[src/rtl/seq_detect_prog_pkg.sv]
// Shared definitions for the programmable serial pattern detector:
// detection mode encoding and legal parameter ranges.
package seq_detect_prog_pkg;

    typedef enum logic {
        MODE_NONOVL = 1'b0,
        MODE_OVL    = 1'b1
    } mode_e;

    localparam int PAT_W_MIN = 2;
    localparam int PAT_W_MAX = 16;
    localparam int CNT_W_MIN = 1;
    localparam int CNT_W_MAX = 16;

endpackage

[src/rtl/seq_detect_prog_sat_counter.sv]
// Saturating up-counter with synchronous clear; clear and increment in the
// same cycle leave the counter at one (clear first, then count).
module seq_detect_prog_sat_counter #(
    parameter int CNT_W = 8
) (
    input  logic             clk,
    input  logic             reset,
    input  logic             inc,
    input  logic             clr,
    output logic [CNT_W-1:0] cnt
);

    // NOTE: sequential state is always updated with <= so every flop samples
    // the pre-edge values of its inputs, independent of statement order.
    always_ff @(posedge clk) begin
        if (reset) begin
            cnt <= '0;
        end else if (clr) begin
            cnt <= inc ? CNT_W'(1) : '0;
        end else if (inc && (cnt != {CNT_W{1'b1}})) begin
            cnt <= cnt + CNT_W'(1);
        end
    end

endmodule

[src/rtl/seq_detect_prog.sv]
// Programmable serial pattern detector: pulses z one cycle after the last
// PAT_W valid bits equal the loaded pattern, and counts matches.
module seq_detect_prog
    import seq_detect_prog_pkg::*;
#(
    parameter int  PAT_W  = 4,
    parameter int  CNT_W  = 8,
    localparam int FILL_W = $clog2(PAT_W + 1)
) (
    input  logic              clk,
    input  logic              reset,
    input  logic              x_valid,
    input  logic              x,
    input  logic              overlap,
    input  logic              pat_load,
    input  logic [PAT_W-1:0]  pat_in,
    input  logic              cnt_clr,
    output logic              z,
    output logic [CNT_W-1:0]  match_cnt,
    output logic [FILL_W-1:0] progress
);

    localparam logic [FILL_W-1:0] FILL_FULL = FILL_W'(PAT_W);

    logic [PAT_W-1:0]  history;
    logic [PAT_W-1:0]  pattern;
    logic [FILL_W-1:0] fill;
    logic [PAT_W-1:0]  new_hist;
    logic [FILL_W-1:0] new_fill;
    logic              match;

    // Match is judged on the history/fill this sample would produce.
    // NOTE: every signal gets a default at the top of always_comb so no path
    // leaves it unassigned, which would otherwise infer a latch.
    always_comb begin
        new_hist = history;
        new_fill = fill;
        match    = 1'b0;
        if (!pat_load && x_valid) begin
            new_hist = {history[PAT_W-2:0], x};
            new_fill = (fill == FILL_FULL) ? fill : fill + FILL_W'(1);
            match    = (new_hist == pattern) && (new_fill == FILL_FULL);
        end
    end

    // NOTE: pattern and history are register arrays but still get reset, so
    // the detector behaves as an all-zeros detector straight out of reset.
    always_ff @(posedge clk) begin
        if (reset) begin
            pattern <= '0;
            history <= '0;
            fill    <= '0;
            z       <= 1'b0;
        end else if (pat_load) begin
            pattern <= pat_in;
            history <= '0;
            fill    <= '0;
            z       <= 1'b0;
        end else begin
            history <= new_hist;
            z       <= match;
            fill    <= (match && (mode_e'(overlap) == MODE_NONOVL)) ? '0 : new_fill;
        end
    end

    seq_detect_prog_sat_counter #(
        .CNT_W (CNT_W)
    ) u_match_cnt (
        .clk   (clk),
        .reset (reset),
        .inc   (match),
        .clr   (cnt_clr),
        .cnt   (match_cnt)
    );

    assign progress = fill;

endmodule

[config.mk]
export PLATFORM = asap7
export DESIGN_NAME = seq_detect_prog
export DESIGN_NICKNAME = d
export VERILOG_FILES = /design/src/rtl/seq_detect_prog_pkg.sv /design/src/rtl/seq_detect_prog_sat_counter.sv /design/src/rtl/seq_detect_prog.sv
export SDC_FILE = /design/constraint.sdc
export NUM_CORES = 1
export LEC_CHECK = 0
export BUFFER_PORTS_ARGS = -buffer_cell BUFx4_ASAP7_75t_R
export CAP_MARGIN = 20
export CORE_MARGIN = 2
export CORE_UTILIZATION = 40
export CORNER = WC
export CTS_CLUSTER_SIZE = 16
export DETAILED_ROUTE_END_ITERATION = 8
export GPL_ROUTABILITY_DRIVEN = 0
export HOLD_SLACK_MARGIN = 8.0
export PLACE_DENSITY = 0.72
export SYNTH_ARGS = -nofsm -noshare
export SYNTH_HDL_FRONTEND = slang
export SYNTH_SLANG_ARGS = --single-unit
[constraint.sdc]
# times in ps, capacitances in fF
create_clock -name clk -period 940 [get_ports clk]
set_input_delay 141 -clock clk [delete_from_list [all_inputs] [get_ports clk]]
set_output_delay 141 -clock clk [all_outputs]
set_load 3 [all_outputs]
=== Word level (Yosys, flattened, before mapping) ===
Cells that the tools add are included.

* Register bits: 19
* Input bits: 11
* Output and inout bits: 12
* Word-level logic and storage cells: 25

* Add/subtract/negate cells: 2
* Equal/unequal tests: 4
* Multiplexer cells: 5
* Bitwise logic cells: 1
* Reductions and logical operators: 8

{| class="wikitable"
|+ Operators by type and width
! operator !! count
|-
| $mux 8 || 2
|-
| $add 8x1->8 const B || 1
|-
| $ne 8x8->1 const B || 1
|-
| $eq 3x3->1 const B || 2
|-
| $eq 4x4->1 || 1
|-
| $logic_and 1x1->1 || 4
|-
| $add 3x1->3 const B || 1
|-
| $mux 3 || 1
|-
| $reduce_or 3->1 || 1
|-
| $mux 1 || 2
|-
| $reduce_bool 2->1 || 1
|-
| $reduce_or 2->1 || 1
|-
| $logic_not 1->1 || 1
|-
| $not 1->1 || 1
|}

=== Logic depth before layout (Yosys ltp) ===
Gate-level depths: netlist of run 1.

* Word-level depth: 8
* Mapped depth: 6
* Gate-level depth less buffers: 5

=== By module ===
Synthesis of run 1 repeated with hierarchy kept, for this count alone.

* Cells, all modules: 112
* Area total of the unflattened synthesis: 14.259 sq um

{| class="wikitable"
|+ Modules (own cells, without submodules)
! module !! instances !! cells an instance !! area an instance (sq um) !! seq. area each (sq um)
|-
| seq_detect_prog || 1 || 64 || 8.281 || 3.208
|-
| seq_detect_prog_sat_counter || 1 || 48 || 5.978 || 2.333
|}

=== Least setup slack after synthesis of run 1 ===
Ideal clock, no wire load.

* Kind: input to register
* Start: in x_valid
* End: reg u_match_cnt.cnt[6]
* Arrival: 411.0 ps
* Setup slack: 521.0 ps
* Stages on the path: 6
* Path through: INVx2 OR3x1 AO21x2 OR5x1 OA211x2 BUFx6f

* Word-level cells in the longest chain between the ends: 4

{| class="wikitable"
|+ Ends and longest elaborated chain
! item !! line !! RTL
|-
| start: declaration || seq_detect_prog.sv:12 || <nowiki>input logic x_valid,</nowiki>
|-
| $logic_and 1x1->1 || seq_detect_prog.sv:39 || <nowiki>if (!pat_load && x_valid) begin</nowiki>
|-
| $mux 1 || seq_detect_prog.sv:39 ||
|-
| $logic_and 1x1->1 || seq_detect_prog_sat_counter.sv:20 || <nowiki>end else if (inc && (cnt != {CNT_W{1'b1}})) begin</nowiki>
|-
| $reduce_bool 2->1 (no line) || - ||
|-
| end signal: assignment || seq_detect_prog_sat_counter.sv:19 || <nowiki>cnt <= inc ? CNT_W'(1) : '0;</nowiki>
|-
| end signal: assignment || seq_detect_prog_sat_counter.sv:21 || <nowiki>cnt <= cnt + CNT_W'(1);</nowiki>
|-
| end: declaration || seq_detect_prog_sat_counter.sv:10 || <nowiki>output logic [CNT_W-1:0] cnt</nowiki>
|}

Every way passes these cells.
A chain may end at the register's enable or synchronous reset.

=== Final worst setup path of run 1 ===
* Start: in x
* End: reg u_match_cnt.cnt[6]

* Word-level cells in the longest chain between the ends: 5

{| class="wikitable"
|+ Ends and longest elaborated chain
! item !! line !! RTL
|-
| start: declaration || seq_detect_prog.sv:13 || <nowiki>input logic x,</nowiki>
|-
| $eq 4x4->1 || seq_detect_prog.sv:42 || <nowiki>match = (new_hist == pattern) && (new_fill == FILL_FULL);</nowiki>
|-
| $logic_and 1x1->1 || seq_detect_prog.sv:42 ||
|-
| $mux 1 || seq_detect_prog.sv:39 ||
|-
| $logic_and 1x1->1 || seq_detect_prog_sat_counter.sv:20 ||
|-
| $reduce_bool 2->1 (no line) || - ||
|}

Every way passes these cells.

==> results_dict.tcl, run 1 <==
set metrics [dict create \
    fillers 191 \
    dp_hpwl_um 229 \
    synthXorXnorAreaFrac_pct 6.41 \
    critPathArrivalTime_ps 476 \
    die_area_um2 104 \
    num_rows 22 \
    die_w_um 10.2 \
    start_util_pct 42.1 \
    num_antenna_cells 0 \
    hold_path.startpoint "reset" \
    wire_per_inst_um 1.53 \
    max_stage_delay_ps 87 \
    core-area_um2 36.2 \
    multi_input_area_um2 7.80 \
    clockBufferDepth 2 \
    worstReg2RegStart "history[0]$_SDFFE_PP0P_" \
    path_clk_slew_ps 50 \
    grt_usage_pct 3.32 \
    p_seq_share_pct 59.0 \
    slew_headroom_pct 57.9 \
    ys_seq_elements 19 \
    syn_to_final_growth_pct 18.4 \
    grt_max_degree 13 \
    final_nets 146 \
    final-max-slew-violation-count 0 \
    via_count 1034 \
    final_layout_size_suffix_gt1_share_pct 44.0 \
    first_iter_violations 14 \
    fp.dieH_um 10.2 \
    cp_max_fo 12 \
    num_io_pins 23 \
    ant_nets 0 \
    ys_types 24 \
    postCtsSetupBuffers 0 \
    pwr-share-comb_pct 14.0 \
    fin_ws_ps 529 \
    ff2ff_setup_slack_ps 531 \
    pwr-share-clk_pct 27.0 \
    rsz0062_at_grt "false" \
    crit_path_start_kind "primary input" \
    ctsResizeCount 0 \
    synth-compound-area-share_pct 21.6 \
    hold_class "in2reg" \
    whs_endpoint "u_match_cnt.cnt[0]$_SDFFE_PP0P_" \
    netSwitchingPower_mw 0.00808 \
    cts-root-buf "BUFx2" \
    cp.required_ps 1005 \
    critPathKind "in2reg" \
    maxCapViolations 0 \
    pwr_density_cell_mw_per_mm2 1840 \
    min_period_ps 411 \
    grt_pass1_vias 1028 \
    syn_area_um2 15.3 \
    p_int_mw 0.0248 \
    clock_sinks 19 \
    min_period_over_period_pct 43.7 \
    reg2reg_depth 5 \
    cts_max_level 1 \
    drt-total-wl_um 272 \
    critPathSlowestCell "AND3x1" \
    yosysWarnings 1 \
    worstSkewPairLatency_ps 67 \
    fin_setup_tns_ps 0 \
    drt_pass1_iterations 3 \
    worst_slew_pin_slew_ps 135 \
    hold_buffers 0 \
    vias_per_cell 5.81 \
    path_cells "BUFx4 > XOR2x2 > AND3x1 > INVx1 > OR5x1 > OA211x2" \
    synthAdderAreaFrac_pct 0 \
    status "finished, final reports clean" \
    clock_skew_ps 5.45 \
    setup_viol 0 \
    final-hold-violation-count 0 \
    synth_comb_area_leader "simple AND/OR/NAND/NOR gates" \
    leakage_nw 233 \
    fmax_ghz 2.43 \
    overflow 0 \
    grt_pass1_wl_um 442 \
    regArea_um2 5.54 \
    drt_drc_violations_left 0 \
    portBuffers 22 \
    syn-instance-count 121 \
    numCtsBuffers 3 \
    yosys.area_share.simple_pct 23.1 \
    syn_nets 132 \
    seq_area_frac_synth_pct 36.3 \
    min_path_cells 2 \
    endpoint_kind "flop" \
    whs_ps 93.2 \
    dp_slack_ps 454 \
    avgSynthCellArea_um2 0.126 \
    r2r_end "u_match_cnt.cnt[6]$_SDFFE_PP0P_" \
    switching_share_pct 24.4 \
    cts_tree "done" \
    vdd_drop_max_uv 525 \
]
==> cell usage after synthesis (all sizes together) <==
library cell,n,area share [%]
AND4,3,2.0
AOI211,3,3.4
AND3,4,2.3
AND5,3,2.3
DFFHQN,19,36
XOR2,2,2.2
INV,19,5.8
XNOR2,4,4.2
OA21,5,3.3
OR4,1,0.67
BUF,13,6.7
AOI21,1,0.76
OA31,2,2.9
AO21,2,1.2
OR3,7,4.0
OR5,2,1.5
NAND2,11,6.3
OR2,3,1.7
NOR2,4,2.3
OA211,13,9.9
==> worst max-delay path, delay by kind of cell <==
kind / cells / cell delay, ps
XOR/XNOR: 1 / 48
buffers and inverters: 2 / 71
AND/OR/NAND/NOR: 2 / 159
AO/OA/AOI/OAI: 1 / 56
==> logic make-up (layout without fill, tap and decap cells) <==
logic type,count (synthesis),count (layout)
AND/OR/NAND/NOR,38,38
buffers and inverters,32,45
flip-flops,19,19
AO/OA/AOI/OAI,26,26
XOR/XNOR,6,6
==> registers in the layout (all words and copies together) (netlist names) <==
signal and flops:
history 3, u_match_cnt.cnt 8, pattern 4, progress 3, z 1
==> layout by cell type, fill, tap and decap left out, drive strengths merged, types with 3 or more instances in the layout <==
cell    instances
AND5            3
XNOR2           4
BUF            26
OR2             3
OR3             7
AOI211          3
AND4            3
INV            19
AND3            4
NAND2          11
DFFHQN         19
OA211          13
NOR2            4
OA21            5
==> how the worst max path moves through the flow <==
stage,end,from,slack [ps],cells past startpoint
3_5_place_dp,u_match_cnt.cnt[6]$_SDFFE_PP0P_,x,454,6
6_report,u_match_cnt.cnt[6]$_SDFFE_PP0P_,x,529,6
3_3_place_gp,u_match_cnt.cnt[6]$_SDFFE_PP0P_,x,461,6
5_1_grt,match_cnt[0],u_match_cnt.cnt[0]$_SDFFE_PP0P_,519,2
4_1_cts,match_cnt[0],u_match_cnt.cnt[0]$_SDFFE_PP0P_,527,2
2_1_floorplan,u_match_cnt.cnt[6]$_SDFFE_PP0P_,x_valid,521,6
==> per-stage QoR <==
stage / instance area [um2] / utilization [%] / total power, mW / instances
2_1_floorplan: 15.3 / - / 0.0240 / 121
3_3_place_gp: 17.8 / 49.0 / 0.0250 / 174
3_5_place_dp: 17.8 / 49.0 / 0.0250 / 174
4_1_cts: 18.1 / 49.8 / 0.0334 / 178
5_1_grt: 18.1 / 49.8 / 0.0339 / 178
6_report: 18.1 / 49.8 / 0.0332 / 178
==> per-layer routing <==
layer  up-vias  wire, um  GRT usage (%)
M1         433         -              -
M2         548       101           6.20
M3          41       133           6.62
M4          12        28           2.68
M5           0         8          0.741
M6           0         0              0
M7           -         0              0
==> power groups by stage <==
stage	registers, mW	clock network (mW)	logic (mW)
after floorplan	0.0203	0	0.00366
after global placement	0.0204	0	0.00457
after detailed placement	0.0204	0	0.00465
after CTS	0.0196	0.00917	0.00467
after global routing	0.0196	0.00948	0.00487
final	0.0196	0.00896	0.00464
==> area by class of cell <==
cell class              count  area share, %
repair buffers             22           12.4
flip-flops and latches     19           30.7
inverters                  19           4.93
well taps                  44           7.11
clock buffers               4           1.62
multi-input cells          70           43.2
Note: power is estimated with default switching activity, not from simulation.
==> run 2: changes to the inputs <==
--- a/config.mk
+++ b/config.mk
@@ -14,7 +14,7 @@
 export DETAILED_ROUTE_END_ITERATION = 8
 export GPL_ROUTABILITY_DRIVEN = 0
 export HOLD_SLACK_MARGIN = 8.0
-export PLACE_DENSITY = 0.72
+export PLACE_DENSITY = 0.75
 export SYNTH_ARGS = -nofsm -noshare
 export SYNTH_HDL_FRONTEND = slang
 export SYNTH_SLANG_ARGS = --single-unit
==> constraint.sdc (replaced) <==
# times in ps, capacitances in fF
create_clock -name clk -period 342 [get_ports clk]
set_input_delay 51.3 -clock clk [delete_from_list [all_inputs] [get_ports clk]]
set_output_delay 51.3 -clock clk [all_outputs]
set_load 3 [all_outputs]
==> run 2 against run 1 <==
Effect of this change: the flow now finishes with violations (setup timing); final cell count rose by 19%; critical path depth is the same; via count up 15%; non-clock buffer count is 34 higher; sequential share of layout area decreased by 4.0 points; setup slack worse by 550 ps; global-route usage grew 0.36 points; clock power grew to 2.8 times the previous value; critical path type is now reg2reg; largest power group unchanged.
==> results_dict.tcl, run 2 (synthesis results as in run 1) <==
set metrics [dict create \
    final-hold-violation-count 0 \
    final_cell_mix "BUFx2, BUFx4, DFFHQNx1" \
    layoutNonFillerInstCount 212 \
    crit_family "flip-flops" \
    overflow 0 \
    cts_max_level 1 \
    path_clk_slew_ps 52 \
    core-area_um2 36.2 \
    worstSkewPairLatency_ps 68 \
    violations "setup timing" \
    crit_path_start_kind "flop" \
    num_antenna_cells 0 \
    clockBufferDepth 2 \
    path_common_cell "OR3x1" \
    maxCapViolations 0 \
    dp_hpwl_um 259 \
    syn_to_final_growth_pct 36.1 \
    critPathArrivalTime_ps 407 \
    max_stage_delay_ps 98 \
    rsz0062_at_grt "true" \
    crit_cells 6 \
    largest_reg_flops 8 \
    vias_per_cell 5.60 \
    ant_nets 0 \
    num_io_pins 23 \
    endpoint_kind "flop" \
    start_util_pct 42.1 \
    min_path_cells 3 \
    drt_drc_violations_left 0 \
    path_cells "XOR2x1 > OR3x1 > AO21x2 > BUFx3 > OR3x1 > AOI211x1" \
    largest_register "u_match_cnt.cnt" \
    wire_per_inst_um 1.41 \
    num_rows 22 \
    hold_class "in2reg" \
    pwr_density_cell_mw_per_mm2 4620 \
    reg2reg_depth 6 \
    clock_skew_ps 6.22 \
    top_regs "u_match_cnt.cnt (8), pattern (4)" \
    grt_pass1_vias 1199 \
    dp.cells 205 \
    status "finished with violations" \
    grt_max_degree 11 \
    fp.dieH_um 10.2 \
    min_period_ps 361 \
    setup_viol 12 \
    first_iter_violations 26 \
    final_common_cell "BUFx2" \
    worst_slew_pin_slew_ps 80.7 \
    cts-root-buf "BUFx2" \
    cp_num_buf_inv 1 \
    die_area_um2 104 \
    drt_pass1_iterations 2 \
    numCtsBuffers 3 \
    fin_setup_tns_ps -167 \
    leakage_nw 286 \
    final-max-slew-violation-count 0 \
    final_layout_size_suffix_gt1_share_pct 56.5 \
    grt_pass1_wl_um 492 \
    drt-total-wl_um 299 \
    cp_max_fo 4 \
    final_nets 180 \
    vdd_drop_max_uv 1760 \
    critPathKind "reg2reg" \
    cp.required_ps 388 \
    clock_sinks 19 \
    via_count 1188 \
    critPathSlowestCell "DFFHQNx1" \
    fin_ws_ps -19.0 \
    cts_tree "done" \
    grt_usage_pct 3.68 \
    portBuffers 22 \
    slew_headroom_pct 74.8 \
    fillers 212 \
    min_period_over_period_pct 106 \
    fmax_ghz 2.77 \
    die_w_um 10.2 \
]
## run 2: changes by cell type in the layout (fill, tap and decap cells not counted), sizes merged
cell  before  now
BUF       26   60
## run 2: final timing paths
path                                         from  slack, ps                               to
setup / recovery          history[2]$_SDFFE_PP0P_        -19  u_match_cnt.cnt[4]$_SDFFE_PP0P_
hold / removal                              reset         25  u_match_cnt.cnt[0]$_SDFFE_PP0P_
setup reg to reg          history[2]$_SDFFE_PP0P_        -19  u_match_cnt.cnt[4]$_SDFFE_PP0P_
hold reg to reg   u_match_cnt.cnt[7]$_SDFFE_PP0P_        112  u_match_cnt.cnt[7]$_SDFFE_PP0P_
## run 2: worst register-to-register path: stages, from the launching register on
cell and delay (ps):
DFFHQNx1 98, XOR2x1 46, OR3x1 51, AO21x2 49, BUFx3 31, OR3x1 43
AOI211x1 22
## run 2: stage by stage
step / utilization (%) / hold WS [ps] / total power, mW / instance area (um2) / worst slack [ps]
after floorplan: - / 44.3 / 0.0659 / 15.4 / -51.0
after global placement: 55.5 / 85.3 / 0.0719 / 20.1 / -28.3
after detailed placement: 55.5 / 85.2 / 0.0723 / 20.1 / -31.1
after CTS: 57.2 / 22.7 / 0.0965 / 20.7 / -23.2
after global routing: 57.3 / 24.1 / 0.0986 / 20.8 / -30.1
final: 57.3 / 24.7 / 0.0960 / 20.8 / -19.0
## run 2: where the power goes
group / leakage, nW / internal [mW] / total [mW] / switching [mW]
Sequential: 49.5 / 0.0526 / 0.0535 / 0.000841
Clock: 3.77 / 0.00928 / 0.0251 / 0.0159
Combinational: 233 / 0.00977 / 0.0173 / 0.00731
## run 2: area by class of cell
cell class	count	area (um2)	share of cell area, %
Clock buffer	4	0.292	1.40
Inverter	19	0.889	4.28
Multi-Input combinational cell	70	7.98	38.4
Tap cell	44	1.28	6.18
Timing Repair Buffer	56	4.78	23.0
Sequential cell	19	5.54	26.7
## run 2: repair_timing
item / CTS / global route
setup endpoints to repair: 11 / 13
endpoints found under the hold margin: 1 / 0
hold buffers: 1 / 0
pin swaps: 8 / 4
setup buffers: 2 / 0
resized for setup: 3 / 1
## run 2: layer usage
metal / global-route usage (%) / up-vias / wire length, um
M7: 0 / - / 0
M6: 0 / 0 / 0
M5: 1.44 / 0 / 13
M4: 2.24 / 13 / 33
M3: 7.39 / 59 / 142
M2: 6.93 / 615 / 110
M1: - / 501 / -
==> run 3: changes to the inputs <==
--- a/config.mk
+++ b/config.mk
@@ -7,14 +7,17 @@
 export LEC_CHECK = 0
 export BUFFER_PORTS_ARGS = -buffer_cell BUFx4_ASAP7_75t_R
 export CAP_MARGIN = 20
+export CELL_PAD_IN_SITES_DETAIL_PLACEMENT = 1
+export CELL_PAD_IN_SITES_GLOBAL_PLACEMENT = 2
 export CORE_MARGIN = 2
-export CORE_UTILIZATION = 40
+export CORE_UTILIZATION = 31
 export CORNER = WC
 export CTS_CLUSTER_SIZE = 16
 export DETAILED_ROUTE_END_ITERATION = 8
 export GPL_ROUTABILITY_DRIVEN = 0
 export HOLD_SLACK_MARGIN = 8.0
-export PLACE_DENSITY = 0.75
+export PLACE_DENSITY = 0.85
 export SYNTH_ARGS = -nofsm -noshare
 export SYNTH_HDL_FRONTEND = slang
 export SYNTH_SLANG_ARGS = --single-unit
+export TNS_END_PERCENT = 20
==> constraint.sdc (replaced) <==
# times in ps, capacitances in fF
create_clock -name clk -period 300 [get_ports clk]
set_input_delay 45 -clock clk [delete_from_list [all_inputs] [get_ports clk]]
set_output_delay 45 -clock clk [all_outputs]
set_load 3 [all_outputs]
==> run 3 against run 2 <==
Effect of this change: the flow still finishes with violations (setup timing); core utilization shrank 8.9 points; non-clock buffer count grew 5; design area grew 8.8%; flip-flop and latch count is the same; sequential share of layout area shrank 2.2 points; sequential power grew 14%; count of clock-buffer cells in the layout is the same; largest cell class unchanged.
==> results_dict.tcl, run 3 (synthesis results as in run 1) <==
set metrics [dict create \
    endpoint_kind "flop" \
    via_count 1219 \
    critPathKind "reg2reg" \
    drt-total-wl_um 347 \
    start_util_pct 32.7 \
    final_common_cell "BUFx2" \
    fmax_ghz 2.67 \
    cts_max_level 1 \
    leakage_nw 363 \
    dp_hpwl_um 297 \
    total_power_mw 0.136 \
    die_area_um2 121 \
    hold_path.startpoint "reset" \
    drt_drc_violations_left 0 \
    portBuffers 22 \
    first_iter_violations 30 \
    maxCapViolations 0 \
    cp_max_fo 6 \
    cp-startpoint "history[2]$_SDFFE_PP0P_" \
    grt_pass1_vias 1263 \
    final-hold-violation-count 0 \
    clock_sinks 19 \
    final_nets 185 \
    status "finished with violations" \
    violations "setup timing" \
    cts_tree "done" \
    syn_to_final_growth_pct 48.1 \
    final_cell_mix "BUFx2, DFFHQNx1, BUFx6f" \
    numCtsBuffers 3 \
    pwr_density_cell_mw_per_mm2 6010 \
    rsz0062_at_grt "true" \
    num_rows 25 \
    min_period_over_period_pct 125 \
    critPathArrivalTime_ps 433 \
    final-max-slew-violation-count 0 \
    final_util_pct 48.4 \
    ant_nets 0 \
    vdd_drop_max_uv 2050 \
    path_clk_slew_ps 60 \
    grt_pass1_wl_um 584 \
    num_io_pins 23 \
    die_w_um 11.0 \
    clock_skew_ps 7.33 \
    worstReg2RegStart "history[2]$_SDFFE_PP0P_" \
    vias_per_cell 5.47 \
    largest_register "u_match_cnt.cnt" \
    fin_ws_ps -73.9 \
    min_period_ps 374 \
    worstSkewPairLatency_ps 72 \
    grt_max_degree 13 \
    cp.required_ps 359 \
    slew_headroom_pct 77.8 \
    num_antenna_cells 0 \
    top_regs "u_match_cnt.cnt (8), pattern (4)" \
    worst_slew_pin_slew_ps 71.2 \
    fp.dieH_um 11.0 \
    drt_pass1_iterations 2 \
    setup_viol 15 \
    wire_per_inst_um 1.56 \
    largest_reg_flops 8 \
    grt_usage_pct 3.68 \
    crit_path_start_kind "flop" \
    final_layout_size_suffix_gt1_share_pct 61.3 \
    clockBufferDepth 2 \
    hold_class "in2reg" \
    cts-root-buf "BUFx2" \
    overflow 0 \
    core-area_um2 46.7 \
]
-- run 3: cell count changes in the layout (fill, tap and decap cells not counted), sizes merged --
| cell | delta |
|---|---|
| BUF | +5 |
-- run 3: metrics by stage --
step	setup WS [ps]	TNS (ps)	hold WS, ps	cells	cell area (um2)
5_1_grt	-87.5	-1015	16.5	223	22.6
6_report	-73.9	-769	15.5	223	22.6
4_1_cts	-73.2	-771	15.3	223	22.3
3_3_place_gp	-62.2	-585	79.3	215	20.6
3_5_place_dp	-72.3	-690	80.1	215	20.6
2_1_floorplan	-93.0	-672	38.0	121	15.3
-- run 3: critical path, cell delays in order, from the launching register on --
cell and delay, ps:
DFFHQNx1 100, XOR2x1 46, OR3x1 52, AOI21x1 45
BUFx6f 39, AND4x1 46, OA21x2 33
-- run 3: worst paths after layout --
kind	slack [ps]	to	depth (start not counted)
worst max-delay path	-74	u_match_cnt.cnt[7]$_SDFFE_PP0P_	6
worst min-delay path	16	u_match_cnt.cnt[0]$_SDFFE_PP0P_	3
worst max register to register	-74	u_match_cnt.cnt[7]$_SDFFE_PP0P_	6
worst min register to register	119	u_match_cnt.cnt[4]$_SDFFE_PP0P_	2
-- run 3: final cells by class --
cell class,count,area [um2]
Fill cell,317,24.1
Multi-Input combinational cell,70,7.81
Clock buffer,4,0.656
Sequential cell,19,5.54
Tap cell,50,1.46
Timing Repair Buffer,61,6.08
Inverter,19,1.04
-- run 3: report_power, final --
part | total, mW | switching (mW) | leakage [nW] | internal (mW)
Combinational | 0.0198 | 0.00828 | 301 | 0.0113
Sequential | 0.0610 | 0.000935 | 49.5 | 0.0600
Clock | 0.0550 | 0.0208 | 12.7 | 0.0342
-- run 3: layer usage --
metal | up-vias | GRT usage, % | wire length, um | part of all wire, %
M1 | 511 | - | - | -
M2 | 650 | 7.07 | 134 | 39
M3 | 43 | 7.94 | 177 | 51
M4 | 13 | 1.77 | 27 | 7.8
M5 | 2 | 0.944 | 8 | 2.3
M6 | 0 | 0 | 0 | 0
M7 | - | 0 | 0 | 0
-- run 3: repair_timing --
item / in CTS / in global routing
pin swaps: 3 / 0
endpoints found under the setup margin: 23 / 23
hold buffers: 1 / 0
gates resized for setup: 38 / 9
setup buffers: 3 / 0
hold endpoints to repair: 1 / 0
